This run uses the ASAP7 PDK with modified .lib files. The gates' delay, capacitance and power values were changed, so the results differ from those of the original ASAP7. The other PDK files (.lef, .gds, wire RC) are unchanged.

[src/rtl/video_pkg.sv]
// video_pkg: screen geometry shared by the plotting controller, line drawer and framebuffer writer
//   HOR_ACTIVE_PIXELS / VER_ACTIVE_PIXELS : active screen size
//   X_WIDTH / Y_WIDTH                     : coordinate widths derived from the screen size
package video_pkg;
    localparam int HOR_ACTIVE_PIXELS = 640;
    localparam int VER_ACTIVE_PIXELS = 480;
    localparam int X_WIDTH = $clog2(HOR_ACTIVE_PIXELS);
    localparam int Y_WIDTH = $clog2(VER_ACTIVE_PIXELS);
endpackage

[src/rtl/line_drawer_step.sv]
// line_drawer_step: one combinational Bresenham step
//   i_err, i_dx, i_dy : error term, |dx| and -|dy| (signed, W bits)
//   i_x, i_y          : current point
//   i_sx, i_sy        : 1 = step in the negative direction
//   o_err, o_x, o_y   : point and error term after the step
module line_drawer_step #(
    parameter int XW = 10,
    parameter int YW = 9,
    parameter int W  = 13
) (
    input  logic signed [W-1:0]  i_err,
    input  logic signed [W-1:0]  i_dx,
    input  logic signed [W-1:0]  i_dy,
    input  logic        [XW-1:0] i_x,
    input  logic        [YW-1:0] i_y,
    input  logic                 i_sx,
    input  logic                 i_sy,
    output logic signed [W-1:0]  o_err,
    output logic        [XW-1:0] o_x,
    output logic        [YW-1:0] o_y
);
    logic signed [W-1:0] w_e2;
    logic                w_step_x;
    logic                w_step_y;
    always_comb begin
        w_e2     = i_err <<< 1;
        w_step_x = w_e2 >= i_dy;
        w_step_y = w_e2 <= i_dx;
        // both decisions use the pre-step error, so a diagonal step adds dy and dx together
        o_err    = i_err + (w_step_x ? i_dy : {W{1'b0}}) + (w_step_y ? i_dx : {W{1'b0}});
        o_x      = w_step_x ? (i_sx ? i_x - 1'b1 : i_x + 1'b1) : i_x;
        o_y      = w_step_y ? (i_sy ? i_y - 1'b1 : i_y + 1'b1) : i_y;
    end
endmodule

[src/rtl/line_drawer.sv]
// line_drawer: Bresenham line rasteriser with a start/ready request side and a valid/ready pixel stream
//   clk, rst                 : clock, asynchronous active-high reset
//   start, ready             : segment request, accepted while ready=1
//   x1, y1, x2, y2           : segment endpoints, latched on start
//   pixel_x, pixel_y         : current pixel (registered)
//   pixel_valid, pixel_ready : pixel handshake towards the framebuffer writer
module line_drawer #(
    parameter  int HOR_ACTIVE_PIXELS = video_pkg::HOR_ACTIVE_PIXELS,
    parameter  int VER_ACTIVE_PIXELS = video_pkg::VER_ACTIVE_PIXELS,
    localparam int X_WIDTH = $clog2(HOR_ACTIVE_PIXELS),
    localparam int Y_WIDTH = $clog2(VER_ACTIVE_PIXELS)
) (
    input  logic               clk,
    input  logic               rst,
    input  logic               start,
    output logic               ready,
    input  logic [X_WIDTH-1:0] x1,
    input  logic [Y_WIDTH-1:0] y1,
    input  logic [X_WIDTH-1:0] x2,
    input  logic [Y_WIDTH-1:0] y2,
    output logic [X_WIDTH-1:0] pixel_x,
    output logic [Y_WIDTH-1:0] pixel_y,
    output logic               pixel_valid,
    input  logic               pixel_ready
);
    // three guard bits keep 2*err in range for any coordinates of the chosen widths
    localparam int W = ((X_WIDTH > Y_WIDTH) ? X_WIDTH : Y_WIDTH) + 3;
    typedef enum logic [1:0] {S_IDLE, S_SETUP, S_DRAW} state_t;
    state_t              r_state;
    state_t              w_next;
    logic [X_WIDTH-1:0]  r_x1;
    logic [X_WIDTH-1:0]  r_x2;
    logic [X_WIDTH-1:0]  r_x;
    logic [Y_WIDTH-1:0]  r_y1;
    logic [Y_WIDTH-1:0]  r_y2;
    logic [Y_WIDTH-1:0]  r_y;
    logic signed [W-1:0] r_dx;
    logic signed [W-1:0] r_dy;
    logic signed [W-1:0] r_err;
    logic                r_sx;
    logic                r_sy;
    logic signed [W-1:0] w_dxs;
    logic signed [W-1:0] w_dys;
    logic signed [W-1:0] w_dx;
    logic signed [W-1:0] w_dy;
    logic signed [W-1:0] w_err;
    logic [X_WIDTH-1:0]  w_x;
    logic [Y_WIDTH-1:0]  w_y;
    logic                w_beat;
    logic                w_end;
    line_drawer_step #(.XW(X_WIDTH), .YW(Y_WIDTH), .W(W)) u_step (
        .i_err(r_err),
        .i_dx (r_dx),
        .i_dy (r_dy),
        .i_x  (r_x),
        .i_y  (r_y),
        .i_sx (r_sx),
        .i_sy (r_sy),
        .o_err(w_err),
        .o_x  (w_x),
        .o_y  (w_y)
    );
    always_comb begin
        w_dxs  = $signed({{(W-X_WIDTH){1'b0}}, r_x2}) - $signed({{(W-X_WIDTH){1'b0}}, r_x1});
        w_dys  = $signed({{(W-Y_WIDTH){1'b0}}, r_y2}) - $signed({{(W-Y_WIDTH){1'b0}}, r_y1});
        w_dx   = (w_dxs < 0) ? -w_dxs : w_dxs;
        w_dy   = (w_dys < 0) ? w_dys : -w_dys;
        w_beat = (r_state == S_DRAW) && pixel_ready;
        w_end  = (r_x == r_x2) && (r_y == r_y2);
    end
    always_ff @(posedge clk or posedge rst) begin
        if (rst) r_state <= S_IDLE;
        else     r_state <= w_next;
    end
    always_comb begin
        w_next = (r_state == S_IDLE)  ? (start ? S_SETUP : S_IDLE) :
                 (r_state == S_SETUP) ? S_DRAW :
                 (r_state == S_DRAW && !(w_beat && w_end)) ? S_DRAW : S_IDLE;
    end
    always_comb begin
        ready       = r_state == S_IDLE;
        pixel_valid = r_state == S_DRAW;
        pixel_x     = r_x;
        pixel_y     = r_y;
    end
    always_ff @(posedge clk or posedge rst) begin
        if (rst) begin
            r_x1  <= '0;
            r_x2  <= '0;
            r_y1  <= '0;
            r_y2  <= '0;
            r_x   <= '0;
            r_y   <= '0;
            r_dx  <= '0;
            r_dy  <= '0;
            r_err <= '0;
            r_sx  <= 1'b0;
            r_sy  <= 1'b0;
        end else if (r_state == S_IDLE && start) begin
            r_x1 <= x1;
            r_y1 <= y1;
            r_x2 <= x2;
            r_y2 <= y2;
        end else if (r_state == S_SETUP) begin
            r_dx  <= w_dx;
            r_dy  <= w_dy;
            r_err <= w_dx + w_dy;
            r_sx  <= !(r_x1 < r_x2);
            r_sy  <= !(r_y1 < r_y2);
            r_x   <= r_x1;
            r_y   <= r_y1;
        end else if (w_beat && !w_end) begin
            r_err <= w_err;
            r_x   <= w_x;
            r_y   <= w_y;
        end
    end
endmodule

[config.mk]
export PLATFORM = asap7
export DESIGN_NAME = line_drawer
export DESIGN_NICKNAME = d
export VERILOG_FILES = /design/src/rtl/video_pkg.sv /design/src/rtl/line_drawer_step.sv /design/src/rtl/line_drawer.sv
export SDC_FILE = /design/constraint.sdc
export NUM_CORES = 1
export LEC_CHECK = 0
export BC_NLDM_LIB_FILES = /design/modified/asap7sc7p5t_AO_RVT_FF_nldm_211120.lib /design/modified/asap7sc7p5t_INVBUF_RVT_FF_nldm_220122.lib /design/modified/asap7sc7p5t_OA_RVT_FF_nldm_211120.lib /design/modified/asap7sc7p5t_SIMPLE_RVT_FF_nldm_211120.lib /design/modified/asap7sc7p5t_SEQ_RVT_FF_nldm_220123.lib
export BUFFER_PORTS_ARGS = -buffer_cell BUFx2_ASAP7_75t_R
export CAP_MARGIN = 15
export CORE_AREA = 1.2 1.2 21.2 21.4
export CORNER = BC
export DETAILED_ROUTE_END_ITERATION = 10
export DIE_AREA = 0 0 22.4 22.6
export GPL_TIMING_DRIVEN = 0
export HOLD_SLACK_MARGIN = 2.0
export PLACE_DENSITY = 0.5
export SLEW_MARGIN = 20
export SYNTH_ARGS = -nofsm -noshare
export SYNTH_HDL_FRONTEND = slang
export SYNTH_SLANG_ARGS = --single-unit
export TNS_END_PERCENT = 5
[constraint.sdc]
# times in ps, capacitances in fF
create_clock -name clk -period 780 [get_ports clk]
set_clock_uncertainty 15 [all_clocks]
set_input_delay 156 -clock clk [delete_from_list [all_inputs] [get_ports clk]]
set_output_delay 156 -clock clk [all_outputs]
set_load 1 [all_outputs]
[asap7_excerpts/config.mk]
# Excerpt of asap7/config.mk
# The design's config.mk overrides what is set with ?=.
export DONT_USE_CELLS          = *x1p*_ASAP7* *xp*_ASAP7*
export DONT_USE_CELLS          += SDF* ICG*
export IO_PLACER_H             ?= M4
export IO_PLACER_V             ?= M5
export PLACE_DENSITY ?= 0.60
export MIN_ROUTING_LAYER       ?= M2
export MIN_CLK_ROUTING_LAYER   ?= M4
export MAX_ROUTING_LAYER       ?= M7
[asap7_excerpts/tech.lef]
# Excerpt of asap7/lef/asap7_tech_1x_201209.lef
LAYER M2
  TYPE ROUTING ;
  DIRECTION HORIZONTAL ;
  WIDTH 0.018 ;
  PITCH 0.045 0.036 ;
END M2
LAYER M3
  TYPE ROUTING ;
  DIRECTION VERTICAL ;
  PITCH 0.036 ;
  WIDTH 0.018 ;
END M3
LAYER M4
  TYPE ROUTING ;
  DIRECTION HORIZONTAL ;
  PITCH 0.048 ;
  WIDTH 0.024 ;
END M4
LAYER M5
  TYPE ROUTING ;
  DIRECTION VERTICAL ;
  PITCH 0.048 ;
  WIDTH 0.024 ;
END M5
LAYER M6
  TYPE ROUTING ;
  DIRECTION HORIZONTAL ;
  PITCH 0.064 ;
  WIDTH 0.032 ;
END M6
LAYER M7
  TYPE ROUTING ;
  DIRECTION VERTICAL ;
  PITCH 0.064 ;
  WIDTH 0.032 ;
  TYPE ROUTING ;
  DIRECTION VERTICAL ;
END M7
# Excerpt of asap7/lef/asap7sc7p5t_28_R_1x_220121a.lef
SITE asap7sc7p5t
  CLASS CORE ;
  SIZE 0.054 BY 0.270 ;
END asap7sc7p5t
[asap7_excerpts/setRC.tcl]
# Excerpt of asap7/setRC.tcl
# Resistance in kohm and capacitance in fF, per um of wire. Final timing uses extracted values instead.
set_layer_rc -layer M2 -resistance 4.62311E-02 -capacitance 1.84542E-01
set_layer_rc -layer M3 -resistance 3.63251E-02 -capacitance 1.53955E-01
set_layer_rc -layer M4 -resistance 2.03083E-02 -capacitance 1.89434E-01
set_layer_rc -layer M5 -resistance 1.93005E-02 -capacitance 1.71593E-01
set_layer_rc -layer M6 -resistance 1.18619E-02 -capacitance 1.76146E-01
set_layer_rc -layer M7 -resistance 1.25311E-02 -capacitance 1.47030E-01
set_wire_rc -signal -resistance 3.23151E-02 -capacitance 1.73323E-01
set_wire_rc -clock -resistance 5.13971E-02 -capacitance 1.44549E-01
[asap7_excerpts/modified/cells.lib]
/* modified .lib (not the original values) */
/* Excerpt of the modified library that the flow read. It holds, for a selection of cell families,
   the type with the most instances after synthesis of the first run. Some cells of the worst setup
   path after synthesis of the first run are included. Delay tables are given for some arcs of that
   path, cut to the rows and columns near its slews and loads. Where several tables fit an arc's
   edges, the slowest sets its delay; tables that set no delay on this path are left out. The other
   tables are samples, cut to their first index points. Units and nominal conditions, the same in
   each file, are given once. Everything else is left out. */
/* /design/modified/asap7sc7p5t_AO_RVT_FF_nldm_211120.lib (modified) */
library (asap7sc7p5t_AO_RVT_FF_nldm_211120) {
  delay_model : table_lookup;
  capacitive_load_unit (1,ff);
  leakage_power_unit : "1pW";
  time_unit : "1ps";
  voltage_unit : "1V";
  input_threshold_pct_fall : 50;
  input_threshold_pct_rise : 50;
  nom_voltage : 0.77;
  output_threshold_pct_fall : 50;
  output_threshold_pct_rise : 50;
  slew_lower_threshold_pct_fall : 10;
  slew_lower_threshold_pct_rise : 10;
  slew_upper_threshold_pct_fall : 90;
  slew_upper_threshold_pct_rise : 90;
  lu_table_template (delay_template_7x7_x1) {
    variable_1 : input_net_transition;
    variable_2 : total_output_net_capacitance;
  }
  power_lut_template (power_template_7x7_x1) {
    variable_1 : input_transition_time;
    variable_2 : total_output_net_capacitance;
  }
  cell (AO21x1_ASAP7_75t_R) {
    area : 0.08748;
    leakage_power () {
      value : 181.253;
    }
    pin (Y) {
      direction : output;
      function : "(A1 * A2) + (B)";
      internal_power () {
        related_pin : "B";
        when : "(!A1 * !A2)";
        rise_power (power_template_7x7_x1) {
          index_1 ("5, 10");
          index_2 ("0.72, 1.44");
          values ( \
            "0.195564, 0.204764", \
            "0.186174, 0.193744" \
          );
        }
      }
    }
    pin (A1) {
      direction : input;
      capacitance : 0.545607;
      rise_capacitance : 0.545607;
      fall_capacitance : 0.538205;
    }
    pin (A2) {
      direction : input;
      capacitance : 0.558072;
      rise_capacitance : 0.558072;
      fall_capacitance : 0.557921;
    }
    pin (B) {
      direction : input;
      capacitance : 0.558327;
      rise_capacitance : 0.5516;
      fall_capacitance : 0.558327;
    }
  }
  cell (AO32x1_ASAP7_75t_R) {
    area : 0.11664;
    pin (Y) {
      direction : output;
      function : "(A1 * A2 * A3) + (B1 * B2)";
      timing () {
        related_pin : "A3";
        timing_sense : positive_unate;
        timing_type : combinational;
        when : "(A1 * A2 * !B1 * !B2)";
        cell_rise (delay_template_7x7_x1) {
          index_1 ("10, 20");
          index_2 ("0.72, 1.44, 2.88");
          values ( \
            "24.794, 28.3097, 34.3807", \
            "26.5126, 30.0241, 36.1079" \
          );
        }
      }
    }
    pin (A1) {
      direction : input;
      capacitance : 0.489221;
      rise_capacitance : 0.484909;
      fall_capacitance : 0.489221;
    }
    pin (A2) {
      direction : input;
      capacitance : 0.413369;
      rise_capacitance : 0.413369;
      fall_capacitance : 0.410421;
    }
    pin (A3) {
      direction : input;
      capacitance : 0.455354;
      rise_capacitance : 0.455354;
      fall_capacitance : 0.452172;
    }
    pin (B1) {
      direction : input;
      capacitance : 0.4276;
      rise_capacitance : 0.42694;
      fall_capacitance : 0.4276;
    }
    pin (B2) {
      direction : input;
      capacitance : 0.389918;
      rise_capacitance : 0.389918;
      fall_capacitance : 0.3854;
    }
  }
}
/* /design/modified/asap7sc7p5t_INVBUF_RVT_FF_nldm_220122.lib (modified) */
library (asap7sc7p5t_INVBUF_RVT_FF_nldm_211120) {
  lu_table_template (delay_template_7x7_x1) {
    variable_1 : input_net_transition;
    variable_2 : total_output_net_capacitance;
  }
  cell (BUFx2_ASAP7_75t_R) {
    area : 0.0729;
    leakage_power () {
      value : 140.036;
    }
    pin (Y) {
      direction : output;
      function : "A";
    }
    pin (A) {
      direction : input;
      capacitance : 0.559731;
      rise_capacitance : 0.559731;
      fall_capacitance : 0.559405;
    }
  }
  cell (BUFx3_ASAP7_75t_R) {
    area : 0.08748;
    pin (Y) {
      direction : output;
      function : "A";
      timing () {
        related_pin : "A";
        timing_sense : positive_unate;
        timing_type : combinational;
        cell_fall (delay_template_7x7_x1) {
          index_1 ("5, 10");
          index_2 ("2.88, 5.76, 11.52");
          values ( \
            "22.6085, 27.0634, 34.9317", \
            "25.2573, 29.7011, 37.5724" \
          );
        }
      }
    }
    pin (A) {
      direction : input;
      capacitance : 0.672708;
      rise_capacitance : 0.672565;
      fall_capacitance : 0.672708;
    }
  }
  cell (INVx1_ASAP7_75t_R) {
    area : 0.04374;
    leakage_power () {
      value : 59.0353;
    }
    pin (Y) {
      direction : output;
      function : "!A";
      timing () {
        related_pin : "A";
        timing_sense : negative_unate;
        timing_type : combinational;
        cell_fall (delay_template_7x7_x1) {
          index_1 ("80, 160");
          index_2 ("0.72, 1.44");
          values ( \
            "16.7128, 23.796", \
            "20.2231, 29.6711" \
          );
        }
      }
    }
    pin (A) {
      direction : input;
      capacitance : 0.656367;
      rise_capacitance : 0.656331;
      fall_capacitance : 0.656367;
    }
  }
}
/* /design/modified/asap7sc7p5t_OA_RVT_FF_nldm_211120.lib (modified) */
library (asap7sc7p5t_OA_RVT_FF_nldm_211120) {
  lu_table_template (delay_template_7x7_x1) {
    variable_1 : input_net_transition;
    variable_2 : total_output_net_capacitance;
  }
  cell (OA21x2_ASAP7_75t_R) {
    area : 0.10206;
    leakage_power () {
      value : 233.234;
    }
    pin (Y) {
      direction : output;
      function : "(A1 * B) + (A2 * B)";
    }
    pin (A1) {
      direction : input;
      capacitance : 0.531787;
      rise_capacitance : 0.524703;
      fall_capacitance : 0.531787;
    }
    pin (A2) {
      direction : input;
      capacitance : 0.557701;
      rise_capacitance : 0.557701;
      fall_capacitance : 0.557642;
    }
    pin (B) {
      direction : input;
      capacitance : 0.547236;
      rise_capacitance : 0.547236;
      fall_capacitance : 0.541157;
    }
  }
  cell (OAI22x1_ASAP7_75t_R) {
    area : 0.1458;
    pin (Y) {
      direction : output;
      function : "(!A1 * !A2) + (!B1 * !B2)";
      timing () {
        related_pin : "A2";
        timing_sense : negative_unate;
        timing_type : combinational;
        when : "(!A1 * B1 * !B2)";
        cell_rise (delay_template_7x7_x1) {
          index_1 ("10, 20, 40");
          index_2 ("1.44, 2.88, 5.76");
          values ( \
            "11.4917, 15.5661, 23.5852", \
            "14.4544, 18.8846, 26.8", \
            "18.5949, 24.3281, 33.4787" \
          );
        }
      }
    }
    pin (A1) {
      direction : input;
      capacitance : 1.02997;
      rise_capacitance : 1.01591;
      fall_capacitance : 1.02997;
    }
    pin (A2) {
      direction : input;
      capacitance : 1.14826;
      rise_capacitance : 1.14826;
      fall_capacitance : 1.14744;
    }
    pin (B1) {
      direction : input;
      capacitance : 0.949775;
      rise_capacitance : 0.948589;
      fall_capacitance : 0.949775;
    }
    pin (B2) {
      direction : input;
      capacitance : 1.07436;
      rise_capacitance : 1.07436;
      fall_capacitance : 1.06022;
    }
  }
}
/* /design/modified/asap7sc7p5t_SIMPLE_RVT_FF_nldm_211120.lib (modified) */
library (asap7sc7p5t_SIMPLE_RVT_FF_nldm_250407) {
  lu_table_template (delay_template_7x7) {
    variable_1 : input_net_transition;
    variable_2 : total_output_net_capacitance;
  }
  power_lut_template (power_template_7x7) {
    variable_1 : input_transition_time;
    variable_2 : total_output_net_capacitance;
  }
  cell (AND2x2_ASAP7_75t_R) {
    area : 0.08748;
    cell_leakage_power : 173.64;
    leakage_power () {
      value : 173.64;
    }
    pin (Y) {
      direction : output;
      function : "(A * B)";
    }
    pin (A) {
      direction : input;
      capacitance : 0.718219;
      rise_capacitance : 0.718219;
      fall_capacitance : 0.70388;
    }
    pin (B) {
      direction : input;
      capacitance : 0.732804;
      rise_capacitance : 0.731697;
      fall_capacitance : 0.732804;
    }
  }
  cell (AND3x1_ASAP7_75t_R) {
    area : 0.08748;
    pin (Y) {
      direction : output;
      function : "(A * B * C)";
      timing () {
        related_pin : "C";
        timing_sense : positive_unate;
        timing_type : combinational;
        cell_rise (delay_template_7x7) {
          index_1 ("10, 20");
          index_2 ("0.72, 1.44");
          values ( \
            "22.255, 25.5054", \
            "23.7533, 27.0145" \
          );
        }
      }
    }
    pin (A) {
      direction : input;
      capacitance : 0.829719;
      rise_capacitance : 0.828576;
      fall_capacitance : 0.829719;
    }
    pin (B) {
      direction : input;
      capacitance : 0.777808;
      rise_capacitance : 0.777808;
      fall_capacitance : 0.763621;
    }
    pin (C) {
      direction : input;
      capacitance : 0.81968;
      rise_capacitance : 0.81968;
      fall_capacitance : 0.804517;
    }
  }
  cell (FAx1_ASAP7_75t_R) {
    area : 0.20412;
    cell_leakage_power : 343.215;
    leakage_power () {
      value : 343.215;
    }
    pin (CON) {
      direction : output;
      function : "(!A * !B) + (!A * !CI) + (!B * !CI)";
    }
    pin (SN) {
      direction : output;
      function : "(A * B * !CI) + (A * !B * CI) + (!A * B * CI) + (!A * !B * !CI)";
    }
    pin (A) {
      direction : input;
      capacitance : 2.16588;
      rise_capacitance : 2.16588;
      fall_capacitance : 2.16388;
    }
    pin (B) {
      direction : input;
      capacitance : 2.3765;
      rise_capacitance : 2.37303;
      fall_capacitance : 2.3765;
    }
    pin (CI) {
      direction : input;
      capacitance : 1.75037;
      rise_capacitance : 1.74798;
      fall_capacitance : 1.75037;
    }
  }
  cell (MAJx2_ASAP7_75t_R) {
    area : 0.13122;
    pin (Y) {
      direction : output;
      function : "(A * B) + (A * C) + (B * C)";
      timing () {
        related_pin : "C";
        timing_sense : positive_unate;
        timing_type : combinational;
        when : "(!A * B)";
        cell_fall (delay_template_7x7) {
          index_1 ("5, 10, 20, 40");
          index_2 ("1.44, 2.88");
          values ( \
            "34.8669, 39.4226", \
            "37.2905, 41.8421", \
            "41.6624, 46.2044", \
            "48.715, 53.378" \
          );
        }
      }
    }
    pin (A) {
      direction : input;
      capacitance : 0.699694;
      rise_capacitance : 0.699694;
      fall_capacitance : 0.69937;
    }
    pin (B) {
      direction : input;
      capacitance : 1.32574;
      rise_capacitance : 1.31403;
      fall_capacitance : 1.32574;
    }
    pin (C) {
      direction : input;
      capacitance : 1.14168;
      rise_capacitance : 1.13898;
      fall_capacitance : 1.14168;
    }
  }
  cell (NAND2x1_ASAP7_75t_R) {
    area : 0.08748;
    cell_leakage_power : 117.567;
    leakage_power () {
      value : 117.567;
    }
    pin (Y) {
      direction : output;
      function : "(!A) + (!B)";
      timing () {
        related_pin : "A";
        timing_sense : negative_unate;
        timing_type : combinational;
        cell_rise (delay_template_7x7) {
          index_1 ("5, 10, 20");
          index_2 ("0.72, 1.44, 2.88");
          values ( \
            "8.22024, 10.3426, 14.4683", \
            "9.95762, 12.0927, 16.2464", \
            "13.032, 15.5724, 19.8898" \
          );
        }
      }
    }
    pin (A) {
      direction : input;
      capacitance : 0.949502;
      rise_capacitance : 0.949502;
      fall_capacitance : 0.919873;
    }
    pin (B) {
      direction : input;
      capacitance : 0.950884;
      rise_capacitance : 0.949467;
      fall_capacitance : 0.950884;
    }
  }
  cell (NOR2x1_ASAP7_75t_R) {
    area : 0.08748;
    cell_leakage_power : 71.5617;
    leakage_power () {
      value : 71.5617;
    }
    pin (Y) {
      direction : output;
      function : "(!A * !B)";
    }
    pin (A) {
      direction : input;
      capacitance : 0.969602;
      rise_capacitance : 0.936948;
      fall_capacitance : 0.969602;
    }
    pin (B) {
      direction : input;
      capacitance : 0.982729;
      rise_capacitance : 0.982729;
      fall_capacitance : 0.980985;
    }
  }
  cell (NOR3x1_ASAP7_75t_R) {
    area : 0.16038;
    pin (Y) {
      direction : output;
      function : "(!A * !B * !C)";
      timing () {
        related_pin : "A";
        timing_sense : negative_unate;
        timing_type : combinational;
        cell_rise (delay_template_7x7) {
          index_1 ("10, 20");
          index_2 ("0.72, 1.44, 2.88");
          values ( \
            "7.40646, 9.32592, 12.9775", \
            "8.9861, 11.5128, 15.7003" \
          );
        }
      }
    }
    pin (A) {
      direction : input;
      capacitance : 1.27735;
      rise_capacitance : 1.27735;
      fall_capacitance : 1.27316;
    }
    pin (B) {
      direction : input;
      capacitance : 1.24288;
      rise_capacitance : 1.19903;
      fall_capacitance : 1.24288;
    }
    pin (C) {
      direction : input;
      capacitance : 1.20791;
      rise_capacitance : 1.15929;
      fall_capacitance : 1.20791;
    }
  }
  cell (OR2x2_ASAP7_75t_R) {
    area : 0.08748;
    cell_leakage_power : 272.337;
    leakage_power () {
      value : 272.337;
    }
    pin (Y) {
      direction : output;
      function : "(A) + (B)";
      timing () {
        related_pin : "B";
        timing_sense : positive_unate;
        timing_type : combinational;
        cell_rise (delay_template_7x7) {
          index_1 ("10, 20");
          index_2 ("1.44, 2.88, 5.76");
          values ( \
            "14.4413, 16.6931, 20.6727", \
            "17.1065, 19.3557, 23.3375" \
          );
        }
      }
    }
    pin (A) {
      direction : input;
      capacitance : 0.476519;
      rise_capacitance : 0.466054;
      fall_capacitance : 0.476519;
    }
    pin (B) {
      direction : input;
      capacitance : 0.474795;
      rise_capacitance : 0.474795;
      fall_capacitance : 0.474321;
    }
  }
  cell (TIEHIx1_ASAP7_75t_R) {
    area : 0.04374;
    cell_leakage_power : 2.35238;
    leakage_power () {
      value : 2.35238;
    }
    pin (H) {
      direction : output;
      function : "1";
    }
  }
  cell (XNOR2x2_ASAP7_75t_R) {
    area : 0.16038;
    cell_leakage_power : 387.456;
    leakage_power () {
      value : 387.456;
    }
    pin (Y) {
      direction : output;
      function : "(A * B) + (!A * !B)";
      timing () {
        related_pin : "A";
        timing_sense : non_unate;
        timing_type : combinational;
        cell_rise (delay_template_7x7) {
          index_1 ("5, 10, 20");
          index_2 ("1.44, 2.88");
          values ( \
            "26.9559, 29.9035", \
            "28.4579, 31.4125", \
            "31.0868, 34.0376" \
          );
        }
      }
      internal_power () {
        related_pin : "B";
        rise_power (power_template_7x7) {
          index_1 ("5, 10");
          index_2 ("1.44, 2.88");
          values ( \
            "2.0372, 2.06935", \
            "2.01774, 2.04797" \
          );
        }
      }
    }
    pin (A) {
      direction : input;
      capacitance : 0.898259;
      rise_capacitance : 0.892939;
      fall_capacitance : 0.898259;
    }
    pin (B) {
      direction : input;
      capacitance : 0.841902;
      rise_capacitance : 0.841902;
      fall_capacitance : 0.76212;
    }
  }
}
/* /design/modified/asap7sc7p5t_SEQ_RVT_FF_nldm_220123.lib (modified) */
library (asap7sc7p5t_SEQ_RVT_FF_nldm_220123) {
  lu_table_template (delay_template_7x7) {
    variable_1 : input_net_transition;
    variable_2 : total_output_net_capacitance;
  }
  power_lut_template (passive_power_template_7x1) {
    variable_1 : input_transition_time;
  }
  cell (DFFASRHQNx1_ASAP7_75t_R) {
    area : 0.37908;
    leakage_power () {
      value : 253.592;
    }
    pin (QN) {
      direction : output;
      function : "IQN";
      timing () {
        related_pin : "CLK";
        timing_sense : non_unate;
        timing_type : rising_edge;
        cell_rise (delay_template_7x7) {
          index_1 ("5, 10");
          index_2 ("1.44, 2.88, 5.76, 11.52");
          values ( \
            "55.8566, 63.9015, 77.2571, 99.976", \
            "57.9614, 66.0101, 79.363, 102.133" \
          );
        }
      }
    }
    pin (CLK) {
      direction : input;
      capacitance : 0.452837;
      rise_capacitance : 0.452837;
      fall_capacitance : 0.452662;
      internal_power () {
        when : "(!D * !RESETN * !SETN * !QN)";
        rise_power (passive_power_template_7x1) {
          index_1 ("5, 10");
          values ( \
            "0.56196, 0.553829" \
          );
        }
      }
    }
    pin (D) {
      direction : input;
      capacitance : 0.561086;
      rise_capacitance : 0.561086;
      fall_capacitance : 0.55846;
    }
    pin (RESETN) {
      direction : input;
      capacitance : 0.722618;
      rise_capacitance : 0.722618;
      fall_capacitance : 0.720273;
    }
    pin (SETN) {
      direction : input;
      capacitance : 1.04801;
      rise_capacitance : 1.0459;
      fall_capacitance : 1.04801;
    }
    ff (IQN,IQNN) {
      clear : "!SETN";
      clocked_on : "CLK";
      next_state : "!D";
      preset : "!RESETN";
    }
  }
}
# results with the modified .lib
== Word-level counts from Yosys, hierarchy flattened ==
Cells that the tools add are included.
Operators by class
  order comparisons: 6
  equality and inequality tests: 4
  $add $sub $neg: 11
  reduce and logical (&&, ||, !) cells: 18
  bitwise operators: 1
  multiplexer cells: 18
Operators with widths (count)
  2-to-1 mux 13 bit: 6
  2-to-1 mux 10 bit: 4
  adder 13 bit: 3
  2-to-1 mux 9 bit: 4
  >= comparator 13 bit: 1
  less-or-equal comparator 13 bit: 1
  negator 10 -> 13 bit: 1
  negator 11 -> 13 bit: 1
  < comparator 11 x 1 -> 1 bit (second input constant): 1
  subtractor 10 x 10 -> 11 bit: 1
  adder 10 x 1 -> 10 bit (second input constant): 1
  equality test 10 bit: 1
  < comparator 10 x 1 -> 1 bit (second input constant): 1
  < comparator 10 bit: 1
  subtractor 10 x 1 -> 10 bit (second input constant): 1
  subtractor 9 x 9 -> 10 bit: 1
  adder 9 x 1 -> 9 bit (second input constant): 1
  equality test 9 bit: 1
  < comparator 9 bit: 1
  subtractor 9 x 1 -> 9 bit (second input constant): 1
  logical AND 1 bit: 6
  2-to-1 mux 2 bit: 3
  AND reduction 3 bit: 2
  nonzero test 2 bit: 3
  7 further kinds: 11
Storage, ports and cells
  logic and storage cells: 70
  register bits after elaboration: 100
  input bits: 42
  output and inout port bits: 21

== Depth between registers and ports, before layout ==
Gate-level depths: netlist of the first run.
  depth after elaboration: 8
  gate-level depth with buffers: 25
  depth with buffers taken out: 23

== By module ==
From an unflattened synthesis of the first run, not the netlist that was laid out.
Second synthesis, totals
  cell total of the unflattened synthesis: 1006
  area total of the unflattened synthesis: 131.468 um^2
By module, submodules not included
  line_drawer: area an instance 97.453 um^2, cells each 699, instances 1, sequential area each 35.634 um^2
  line_drawer_step: area an instance 34.015 um^2, cells each 307, instances 1, sequential area each 0.000 um^2

== Worst setup path before layout of the first run ==
No wires, ideal clock.
  kind: flip-flop to flip-flop
  start: register r_err[0]
  end: register r_err[11]
  library setup time: 20.1 ps
  path buffers: 2
  data required time: 744.9 ps
  stages on the path, launching flop included: 25
  data arrival time: 852.7 ps
  clock period less this slack: 887.8 ps
  path slack: -107.8 ps
  cells stage by stage: DFFASRHQNx1 INVx2 MAJx2 MAJx2 MAJx2 OA221x2 NOR3x1 AOI21x1 OA211x2 BUFx3 BUFx2 OR2x2 FAx1 FAx1 INVx1 AO21x1 AO221x1 OA211x2 MAJx2 MAJx2 OAI22x1 AO22x1 AND3x1 AO32x1 OR2x2
On the way
  cells in the longest elaborated chain, start to end: 6
  elaborated cells on any way between the ends: 8
  those cells by class: add/sub (2); order compare (2); mux (4)
Ends and longest elaborated chain
  start, declared: RTL line line_drawer.sv:39  | logic signed [W-1:0] r_err;
  start signal, assigned: RTL line line_drawer.sv:107  | r_err <= w_dx + w_dy;
  start signal, assigned: RTL line line_drawer.sv:113  | r_err <= w_err;
  >= comparator 13 bit: RTL line line_drawer_step.sv:27  | w_step_x = w_e2 >= i_dy;
  2-to-1 mux 13 bit: RTL line line_drawer_step.sv:30  | o_err = i_err + (w_step_x ? i_dy : {W{1'b0}}) + (w_step_y ? i_dx : {W{1'b0}});
  adder 13 bit: RTL line line_drawer_step.sv:30
  adder 13 bit (*): RTL line line_drawer_step.sv:30
  2-to-1 mux 13 bit (*): RTL line line_drawer.sv:112  | end else if (w_beat && !w_end) begin
  2-to-1 mux 13 bit (*): RTL line line_drawer.sv:104  | end else if (r_state == S_SETUP) begin
Every way passes the cells marked *; elsewhere a longest branch is shown, timed or not. The select of a mux whose other input is x is not followed.
A chain may end at the register's enable or synchronous reset.

== Worst setup path in the final report of the first run ==
  start: register r_dx[0]
  end: register r_err[10]
On the way
  cells in the longest elaborated chain, start to end: 5
Ends and longest elaborated chain
  start, declared: RTL line line_drawer.sv:37  | logic signed [W-1:0] r_dx;
  start signal, assigned: RTL line line_drawer.sv:105  | r_dx <= w_dx;
  less-or-equal comparator 13 bit: RTL line line_drawer_step.sv:28  | w_step_y = w_e2 <= i_dx;
  2-to-1 mux 13 bit (*): RTL line line_drawer_step.sv:30
  adder 13 bit (*): RTL line line_drawer_step.sv:30
  2-to-1 mux 13 bit (*): RTL line line_drawer.sv:112
  2-to-1 mux 13 bit (*): RTL line line_drawer.sv:104
Marked as above.

== Cells and area after synthesis of the first run, for the excerpt's cell types ==
Instances and area
  INVx1: count 109, area 4.768 um^2
  DFFASRHQNx1: count 93, area 35.254 um^2
  AO21x1: count 85, area 7.436 um^2
  XNOR2x2: count 76, area 12.189 um^2
  OA21x2: count 65, area 6.634 um^2
  NAND2x1: count 48, area 4.199 um^2
  OR2x2: count 35, area 3.062 um^2
  AND2x2: count 33, area 2.887 um^2
  AND3x1: count 31, area 2.712 um^2
  BUFx2: count 28, area 2.041 um^2
  FAx1: count 25, area 5.103 um^2
  MAJx2: count 23, area 3.018 um^2
  NOR2x1: count 21, area 1.837 um^2
  AO32x1: count 10, area 1.166 um^2
  NOR3x1: count 4, area 0.642 um^2
  OAI22x1: count 2, area 0.292 um^2
  BUFx3: count 2, area 0.175 um^2
  TIEHIx1: count 1, area 0.044 um^2
  types not in the excerpt (29): count 187, area 24.217 um^2
  all cells: count 878, area 117.675 um^2

== Worst setup path after synthesis of the first run, arc by arc ==
No wires, ideal clock.
Start of the path
  kind: flip-flop to flip-flop
  clock arrival at the launching flip-flop: 0.0 ps
Arcs
  DFFASRHQNx1: arc CLK -> QN, transitions rise -> rise, input transition 0.0 ps, output load 5.75 fF, arc delay 75.1 ps
  INVx2: arc A -> Y, transitions rise -> fall, input transition 60.5 ps, output load 1.16 fF, arc delay 13.0 ps
  MAJx2: arc A -> Y, transitions fall -> fall, input transition 18.5 ps, output load 1.14 fF, arc delay 39.9 ps
  MAJx2: arc C -> Y, transitions fall -> fall, input transition 15.0 ps, output load 1.14 fF, arc delay 38.5 ps
  MAJx2: arc C -> Y, transitions fall -> fall, input transition 15.4 ps, output load 0.87 fF, arc delay 37.9 ps
  OA221x2: arc A2 -> Y, transitions fall -> fall, input transition 14.5 ps, output load 1.27 fF, arc delay 30.7 ps
  NOR3x1: arc A -> Y, transitions fall -> rise, input transition 10.2 ps, output load 0.96 fF, arc delay 8.1 ps
  AOI21x1: arc A2 -> Y, transitions rise -> fall, input transition 11.7 ps, output load 0.49 fF, arc delay 9.2 ps
  OA211x2: arc A2 -> Y, transitions fall -> fall, input transition 11.4 ps, output load 0.67 fF, arc delay 23.8 ps
  BUFx3: arc A -> Y, transitions fall -> fall, input transition 9.9 ps, output load 4.17 fF, arc delay 27.2 ps
  BUFx2: arc A -> Y, transitions fall -> fall, input transition 16.8 ps, output load 5.25 fF, arc delay 36.9 ps
  OR2x2: arc B -> Y, transitions fall -> fall, input transition 26.5 ps, output load 2.38 fF, arc delay 22.9 ps
  FAx1: arc B -> SN, transitions fall -> fall, input transition 10.4 ps, output load 3.70 fF, arc delay 115.8 ps
  FAx1: arc B -> CON, transitions fall -> rise, input transition 108.0 ps, output load 1.55 fF, arc delay 76.3 ps
  INVx1: arc A -> Y, transitions rise -> fall, input transition 96.2 ps, output load 0.54 fF, arc delay 15.5 ps
  AO21x1: arc A1 -> Y, transitions fall -> fall, input transition 24.6 ps, output load 1.61 fF, arc delay 30.9 ps
  AO221x1: arc B2 -> Y, transitions fall -> fall, input transition 16.2 ps, output load 0.37 fF, arc delay 29.7 ps
  OA211x2: arc B -> Y, transitions fall -> fall, input transition 12.0 ps, output load 2.04 fF, arc delay 30.7 ps
  MAJx2: arc C -> Y, transitions fall -> fall, input transition 15.1 ps, output load 1.52 fF, arc delay 39.8 ps
  MAJx2: arc C -> Y, transitions fall -> fall, input transition 20.1 ps, output load 2.05 fF, arc delay 43.6 ps
  OAI22x1: arc A2 -> Y, transitions fall -> rise, input transition 23.8 ps, output load 2.01 fF, arc delay 17.1 ps
  AO22x1: arc A2 -> Y, transitions rise -> rise, input transition 26.8 ps, output load 0.82 fF, arc delay 30.7 ps
  AND3x1: arc C -> Y, transitions rise -> rise, input transition 15.9 ps, output load 0.46 fF, arc delay 21.9 ps
  AO32x1: arc A3 -> Y, transitions rise -> rise, input transition 10.4 ps, output load 0.47 fF, arc delay 23.7 ps
  OR2x2: arc B -> Y, transitions rise -> rise, input transition 12.6 ps, output load 0.56 fF, arc delay 13.8 ps
At the end point
  data arrival time: 852.7 ps
  data required time: 744.9 ps
  path slack: -107.8 ps

# results with the modified .lib
==> results of run 1 <==
## worst min-delay path, delay by kind of cell, from the launching register on
kind	cells	cell delay [ps]
DFF	1	73
and+or+nand+nor	1	9
AOI/OAI and AO/OA	1	13
## kinds of logic after synthesis
logic type,count (synthesis)
buf+inv,150
flops,93
fa+ha+maj,48
simple gates,224
other cells,1
compound gates,251
xor+xnor,111
## path summary, 6_finish.rpt
| path | endpoint | slack, ps | startpoint |
|---|---|---|---|
| worst max-delay path | r_err[10] | -41 | r_dx[0] |
| max in group asynchronous | r_x1[7] | 542 | rst |
| worst min-delay path | r_x2[8] | 59 | r_x2[8] |
| worst max register to register | r_err[10] | -41 | r_dx[0] |
| min in group asynchronous | pixel_y[2] | 66 | rst |
| worst min register to register | r_x2[8] | 59 | r_x2[8] |
## layout by cell type, fill, tap and decap left out, types with 29 or more instances in the layout
cell type    count
INVx1          103
AO21x1          84
NAND2x1         48
TIEHIx1         93
BUFx3           29
OA21x2          65
OR2x2           35
DFFASRHQNx1     93
BUFx2           92
AND2x2          33
AND3x1          31
XNOR2x2         76
## through the flow
step                instances  utilization [%]  hold WS, ps  TNS, ps
floorplan                 970                -        51.08   -191.3
global placement         1180            32.81        57.48   -511.4
detailed placement       1182            32.98        57.32   -527.3
CTS                      1212            33.67        59.67   -123.2
global route             1222            33.91        60.98   -220.1
finish                   1222            33.91        59.16   -112.7
## what timing repair did
item | in CTS | in global routing
hold endpoints to repair | 0 | 0
setup buffers | 17 | 10
pin swaps | 19 | 10
endpoints found under the setup margin | 8 | 4
resized for setup | 4 | 4
## state kept, by name, summed over array words and instances (netlist names)
| register | cells |
|---|---|
| pixel_x | 10 |
| r_x2 | 10 |
| r_sy | 1 |
| r_err | 12 |
| r_sx | 1 |
| r_dx | 10 |
| r_x1 | 10 |
| r_state | 2 |
| r_dy | 10 |
| pixel_y | 9 |
| r_y1 | 9 |
| r_y2 | 9 |
## layout make-up
type | count | area, um2
Clock buffer | 14 | 1.385
Inverter | 116 | 5.307
Sequential cell | 93 | 35.25
Tie cell | 93 | 4.068
Clock inverter | 1 | 0.08748
Tap cell | 148 | 4.316
Timing Repair Buffer | 91 | 7.523
Multi-Input combinational cell | 634 | 74.43
Fill cell | 2024 | 263.1
Buffer | 32 | 2.624
## per-layer routing
metal / share of wire (%) / wire length, um / vias to the layer above / GRT usage (%)
M1: - / - / 3220 / -
M2: 42 / 1271 / 5023 / 16.66
M3: 51 / 1545 / 334 / 15.13
M4: 5.0 / 152 / 51 / 1.538
M5: 2.1 / 65 / 0 / 1.450
M6: 0 / 0 / 0 / 0
M7: 0 / 0 / - / 0
==> flow_summary_export.csv, run 1 <==
group,metric,value,unit
run_status,status,"finished with violations",
run_status,violations,"negative setup slack",
global_routing,grt_pass1_wl,4.505,mm
logic_synthesis,synth_fa_ha_area_share,6.901,%
worst_setup_path,cp_slowest_cell,"FAx1",
clock_tree,cts_num_sinks,93,
routing,drc,0,
clock_tree,clkTransAtPathRegs,31,ps
sta,layout_setup_ws,-40.70,ps
worst_setup_path,critical_path_depth,21,
die,dieArea,506.2,um2
clock_tree,cts_tree,"built",
placement,dp_slack,-137.5,ps
worst_setup_path,worstRegToRegCells,21,
logic_synthesis,yosysWarnings,1,
logic_synthesis,synth-seq-cells,93,
layout,design_area,135.0,um2
clock_tree,postCtsHoldBufs,0,
sta,hold_violations,0,
layout,antenna_cells,0,
routing,routed_wl,3.035,mm
logic_synthesis,synthXorXnorAreaFrac,15.25,%
die,die_h,22.60,um
worst_setup_path,critPathMaxStageDelay,101,ps
worst_setup_path,path_delay_family,"adder cells",
clock_tree,cts-buffers-inserted,9,
sta,slew_violations,0,
sta,fin_crit_sh,105.2,%
logic_synthesis,synthTopCellsByArea,"DFFASRHQNx1 30%, XNOR2x2 10%, AO21x1 6.3%, OA21x2 5.6%, FAx1 4.3%",
logic_synthesis,synthFlopType,"DFFASRHQNx1",
worst_setup_path,crit_top_cell,"MAJx2",
die,row_count,74,
die,start_util,29.56,%
logic_synthesis,avgSynthCellArea,0.1340,um2
sta,grt_setup_unrepaired,"true",
routing,firstDrtPassIters,4,
logic_synthesis,synth_comb_area_leader,"compound AO/OA/AOI/OAI gates",
global_routing,grt_overflow_total,0,
logic_synthesis,synth_top_cell_by_area,"DFFASRHQNx1",
sta,period_minus_slack,820.7,ps
logic_synthesis,synthSimpleGateAreaFrac,17.36,%
global_routing,grt_max_degree,36,
placement,dpl_cell_area,131.3,um2
layout,fin_nets,1137,
routing,drt-vias-per-instance,7.061,
sta,slew_headroom,40.08,%
worst_setup_path,worstPathRequired,834,ps
routing,wl_per_cell,2.484,um
logic_synthesis,syn_area,117.7,um2
layout,syn_to_final_growth,14.72,%
clock_tree,clk_latency,87,ps
job,maxCapViolCount,0,
global_routing,grt.total_usage,7.190,%
worst_setup_path,path_buf_inv,1,
logic_synthesis,synth-compound-area-share,23.71,%
clock_tree,cts-root-buf,"BUFx4",
worst_setup_path,end_kind,"flop",
routing,ant_nets,0,
routing,drt_iter0_markers,228,
sta,fmax,1.218,GHz
die,io-pin-count,63,
worst_setup_path,cp_max_fo,7,
die,core-area,398.1,um2
min_path,whs_path_depth,2,
logic_synthesis,synth.most_common_cell,"INVx1",
logic_synthesis,synth_top_area_share,29.96,%
min_path,hold_path.class,"reg2reg",
global_routing,grt_pass1_vias,7760,
worst_setup_path,cp.arrival,875,ps
worst_setup_path,crit_chain,"MAJx2 > MAJx2 > MAJx2 > OA221x2 > NOR3x1 > AOI21x1 > OA211x2 > OR2x2 > FAx1 > AND2x4 > BUFx3 > MAJx2 > AO221x1 > AO222x2 > AO22x2 > MAJx2 > MAJx2 > XNOR2x1 > AND2x2 > XNOR2x1 > AO21x2",
die,die_w,22.40,um
clock_tree,clockBufferDepth,2,
worst_setup_path,path_class,"reg2reg",
clock_tree,h-tree-depth,3,
worst_setup_path,cp-start-kind,"flop",
logic_synthesis,synth_cell_types,47,
placement,gp_congestion,0.5617,
placement,place_hpwl,2.438,mm
layout,drive_gt1_share,41.34,%
logic_synthesis,seq_area_frac_synth,29.96,%
logic_synthesis,syn_inst,878,
placement,numPortBuffers,62,
logic_synthesis,synthTopCellsByCount,"109 x INVx1, 93 x DFFASRHQNx1, 85 x AO21x1",
routing,vias,8628,
logic_synthesis,async_flop_share,100.0,%
sta,setup_violations,3,
sta,worstMarginPinSlew,191.7,ps
Power of run 1 is left out: the tool's default activity adds up to more than one toggle a clock period on the data nets, which glitch-free logic cannot reach.
==> run 2: changes to the inputs <==
--- a/config.mk
+++ b/config.mk
@@ -15,6 +15,7 @@
 export GPL_TIMING_DRIVEN = 0
 export HOLD_SLACK_MARGIN = 2.0
 export PLACE_DENSITY = 0.5
+export REMOVE_ABC_BUFFERS = 1
 export SLEW_MARGIN = 20
 export SYNTH_ARGS = -nofsm -noshare
 export SYNTH_HDL_FRONTEND = slang
# results with the modified .lib
==> flow_summary_export.csv, run 2 (synthesis gave the netlist of run 1 again) <==
group,metric,value,unit
global_routing,grt_overflow_total,0,
clock_tree,cts_tree,"built",
sta,period_minus_slack,825.8,ps
global_routing,grt_pass1_vias,7716,
sta,fmax,1.211,GHz
min_path,hold_path.class,"reg2reg",
layout,regArea,35.25,um2
worst_setup_path,cp.arrival,878,ps
layout,final_util,33.65,%
sta,layout_setup_ws,-45.79,ps
die,io-pin-count,63,
sta,worstMarginPinSlew,243.4,ps
layout,multi_input_comb_area,74.55,um2
clock_tree,clockBufferDepth,2,
worst_setup_path,cp_slowest_cell,"FAx1",
worst_setup_path,crit_chain,"INVx2 > MAJx2 > MAJx2 > MAJx2 > OA221x2 > NOR3x1 > AOI21x1 > OA211x2 > BUFx6f > OR2x2 > FAx1 > BUFx3 > BUFx3 > MAJx2 > AO221x1 > AO222x2 > AO22x2 > MAJx2 > MAJx2 > XNOR2x1 > AND2x2 > XNOR2x1 > AO21x2",
routing,drt-vias-per-instance,7.088,
layout,mostFrequentLayoutCells,"105 x INVx1, 93 x DFFASRHQNx1, 93 x TIEHIx1",
die,core-area,398.1,um2
sta,fin_crit_sh,105.9,%
clock_tree,cts_num_sinks,93,
worst_setup_path,worstPathRequired,832,ps
global_routing,grt.total_usage,6.604,%
run_status,status,"finished with violations",
placement,numPortBuffers,62,
layout,largest_register,"r_err",
global_routing,grt_pass1_wl,4.236,mm
sta,grt_setup_unrepaired,"true",
clock_tree,h-tree-depth,3,
sta,slew_headroom,23.92,%
sta,setup_violations,4,
worst_setup_path,cp-start-kind,"flop",
routing,drc,0,
worst_setup_path,path_buf_inv,4,
layout,antenna_cells,0,
layout,largest_reg_flops,12,
layout,syn_to_final_growth,13.85,%
layout,fin_nets,1111,
die,start_util,29.56,%
routing,routedLengthm2,1.154,mm
clock_tree,cts-root-buf,"BUFx4",
routing,m4_length,134,um
layout,fillerInstances,1981,
clock_tree,postCtsHoldBufs,0,
routing,firstDrtPassIters,4,
sta,hold_violations,0,
die,die_w,22.40,um
placement,place_hpwl,2.085,mm
job,maxCapViolCount,0,
routing,wl_m3,1.428,mm
run_status,violations,"negative setup slack",
worst_setup_path,critPathMaxStageDelay,75,ps
routing,wl_per_cell,2.317,um
global_routing,grt_max_degree,50,
layout,final_common_cell,"INVx1",
die,dieArea,506.2,um2
routing,vias,8484,
worst_setup_path,crit_top_cell,"MAJx2",
layout,drive_gt1_share,39.94,%
routing,drt_iter0_markers,164,
worst_setup_path,path_class,"reg2reg",
sta,slew_violations,0,
clock_tree,cts-buffers-inserted,9,
routing,routed_wl,2.774,mm
placement,gp_congestion,0.5395,
die,die_h,22.60,um
worst_setup_path,cp_max_fo,6,
clock_tree,clk_latency,85,ps
die,row_count,74,
routing,ant_nets,0,
clock_tree,clkTransAtPathRegs,34,ps
worst_setup_path,path_delay_family,"adder cells",
worst_setup_path,end_kind,"flop",
==> run 2: path summary, 6_finish.rpt <==
kind	startpoint	end	slack [ps]	cells past startpoint
setup / recovery	r_err[0]	r_err[10]	-46	23
hold / removal	pixel_y[3]	pixel_y[3]	58	2
setup reg to reg	r_err[0]	r_err[10]	-46	23
hold reg to reg	pixel_y[3]	pixel_y[3]	58	2
max in group asynchronous	rst	pixel_y[3]	580	3
min in group asynchronous	rst	r_err[11]	68	2
==> run 2: per-stage QoR <==
| stage | hold WS [ps] | TNS (ps) | setup WS [ps] | cells | area [um2] |
|---|---|---|---|---|---|
| 2_1_floorplan | 51.08 | -145.9 | -59.29 | 936 | 118.9 |
| 3_3_place_gp | 56.98 | -488.9 | -118.8 | 1146 | 127.8 |
| 3_5_place_dp | 57.19 | -500.8 | -121.3 | 1149 | 128.9 |
| 4_1_cts | 57.74 | -143.1 | -48.92 | 1187 | 133.0 |
| 5_1_grt | 59.21 | -250.5 | -69.22 | 1197 | 134.0 |
| 6_report | 57.73 | -152.8 | -45.79 | 1197 | 134.0 |
==> run 2: layout make-up <==
type,instances,area share [%]
clock buffers,15,1.567
clock inverters,1,0.05441
inverters,116,3.939
multi-input cells,634,55.64
flip-flops and latches,93,26.31
well taps,148,3.221
tie cells,93,3.036
repair buffers,97,6.225
==> run 2: repair_timing <==
| action | in CTS | in global routing |
|---|---|---|
| setup buffers | 22 | 10 |
| setup endpoints to repair | 9 | 5 |
| pin swaps | 12 | 15 |
| resized for setup | 3 | 4 |
| gates cloned | 0 | 0 |
==> run 2: worst min-delay path, delay by kind of cell, from the launching register on <==
family | cells | cell delay (ps)
AND/OR/NAND/NOR | 1 | 8
AO/OA/AOI/OAI | 1 | 19
flip-flops | 1 | 68
==> run 2: per-layer routing <==
metal	track usage, %	up-vias
M7	0	-
M3	14.24	326
M4	1.030	53
M5	1.458	2
M2	15.15	4936
M1	-	3167
M6	0	0
Power of run 2 is left out for the same reason.
==> run 3: changes to the inputs <==
--- a/config.mk
+++ b/config.mk
@@ -16,7 +16,6 @@
 export HOLD_SLACK_MARGIN = 2.0
 export PLACE_DENSITY = 0.5
 export REMOVE_ABC_BUFFERS = 1
-export SLEW_MARGIN = 20
 export SYNTH_ARGS = -nofsm -noshare
 export SYNTH_HDL_FRONTEND = slang
 export SYNTH_SLANG_ARGS = --single-unit
==> constraint.sdc (replaced) <==
# times in ps, capacitances in fF
create_clock -name clk -period 780 [get_ports clk]
set_clock_uncertainty 15 [all_clocks]
set_input_delay 117 -clock clk [delete_from_list [all_inputs] [get_ports clk]]
set_output_delay 117 -clock clk [all_outputs]
set_load 1 [all_outputs]
# results with the modified .lib
==> flow_summary_export.csv, run 3 (synthesis gave the netlist of run 1 again) <==
group,metric,value,unit
run_status,status,"finished with violations",
run_status,violations,"negative setup slack",
die,die_h,22.60,um
placement,place_hpwl,2.118,mm
clock_tree,cts-buffers-inserted,9,
worst_setup_path,cp_max_fo,5,
clock_tree,cts-root-buf,"BUFx4",
layout,mostFrequentLayoutCells,"106 x INVx1, 93 x DFFASRHQNx1, 93 x TIEHIx1",
placement,dpl_cell_area,129.3,um2
sta,slew_violations,0,
global_routing,grt.total_usage,6.640,%
clock_tree,cts_num_sinks,93,
sta,slew_headroom,29.56,%
clock_tree,clockBufferDepth,2,
layout,syn_to_final_growth,14.88,%
sta,fmax,1.218,GHz
routing,wl_per_cell,2.286,um
layout,final_util,33.96,%
routing,drt_iter0_markers,158,
layout,design_area,135.2,um2
layout,drive_gt1_share,40.34,%
worst_setup_path,cp.arrival,875,ps
die,core-area,398.1,um2
min_path,hold_path.class,"in2reg",
clock_tree,h-tree-depth,3,
job,maxCapViolCount,0,
sta,period_minus_slack,821.2,ps
routing,routed_wl,2.764,mm
sta,fin_crit_sh,105.3,%
worst_setup_path,path_class,"reg2reg",
sta,setup_tns,-132.2,ps
die,row_count,74,
routing,drt-vias-per-instance,6.993,
clock_tree,cts_tree,"built",
layout,final_common_cell,"INVx1",
worst_setup_path,worstPathRequired,834,ps
placement,numPortBuffers,62,
worst_setup_path,end_kind,"flop",
routing,ant_nets,0,
layout,largest_reg_flops,12,
layout,largest_register,"r_err",
global_routing,grt_pass1_vias,7812,
routing,vias,8454,
placement,dp_slack,-123.7,ps
sta,worstMarginPinSlew,225.4,ps
layout,fin_nets,1123,
clock_tree,postCtsHoldBufs,0,
die,die_w,22.40,um
placement,gp_congestion,0.5395,
sta,setup_violations,4,
global_routing,grt_pass1_wl,4.261,mm
die,dieArea,506.2,um2
sta,grt_setup_unrepaired,"true",
worst_setup_path,cp-start-kind,"flop",
routing,firstDrtPassIters,3,
sta,layout_setup_ws,-41.16,ps
clock_tree,clk_latency,86,ps
routing,drc,0,
sta,hold_violations,0,
die,start_util,29.56,%
clock_tree,clkTransAtPathRegs,33,ps
layout,antenna_cells,0,
global_routing,grt_overflow_total,0,
global_routing,grt_max_degree,36,
die,io-pin-count,63,
run 3: cell types whose count changed in the layout (fill, tap and decap cells not counted), sizes merged:
| cell | previous run | this run |
|---|---|---|
| BUF | 112 | 124 |
run 3: what timing repair did:
item | 4_1_cts | 5_1_grt
setup buffers | 33 | 8
setup endpoints to repair | 9 | 5
pin swaps | 26 | 7
resized for setup | 5 | 0
run 3: routing by layer:
metal  routed length [um]  vias to the layer above  global-route usage [%]  part of all wire (%)
M5                     53                        2                   1.410                   1.9
M1                      -                     3190                       -                     -
M4                    133                       58                   1.076                   4.8
M7                      0                        -                       0                     0
M2                   1148                     4892                   15.32                    42
M3                   1429                      312                   14.26                    52
M6                      0                        0                       0                     0
run 3: stage by stage:
step           std cells  hold WS, ps
3_5_place_dp        1152        57.34
2_1_floorplan        936        51.08
5_1_grt             1209        19.76
3_3_place_gp        1146        56.98
4_1_cts             1201        23.33
6_report            1209        27.77
run 3: worst paths after layout:
check                      cells past startpoint          to  startpoint  slack [ps]
max                                           23   r_err[11]    r_err[0]         -41
min                                            3     r_x2[0]       x2[0]          28
max reg2reg                                   23   r_err[11]    r_err[0]         -41
min reg2reg                                    2  pixel_y[3]  pixel_y[3]          57
max in group asynchronous                      3  pixel_y[3]         rst         621
min in group asynchronous                      2   r_err[11]         rst          29
run 3: worst max-delay path, cell delays in order (launching register included):
cell and delay, ps:
DFFASRHQNx1 70, INVx2 12, MAJx2 39, MAJx2 39
MAJx2 39, OA221x2 31, NOR3x1 9, AOI21x1 10
OA211x2 29, OR2x2 21, FAx1 104, AND2x4 38
FAx1 37, INVx1 16, AO21x1 28, AO221x1 30
OA211x2 32, MAJx2 41, MAJx2 44, OAI22x1 17
AO22x1 33, AND3x1 23, AO32x1 26, OR2x2 15
run 3: final cells by class:
cell class	count	area (um2)
clock buffers	15	2.100
repair buffers	109	9.623
multi-input cells	634	74.49
clock inverters	1	0.07290
flip-flops and latches	93	35.25
well taps	148	4.316
inverters	116	5.263
fillers	1983	262.9
tie cells	93	4.068
Power of run 3 is left out for the same reason.
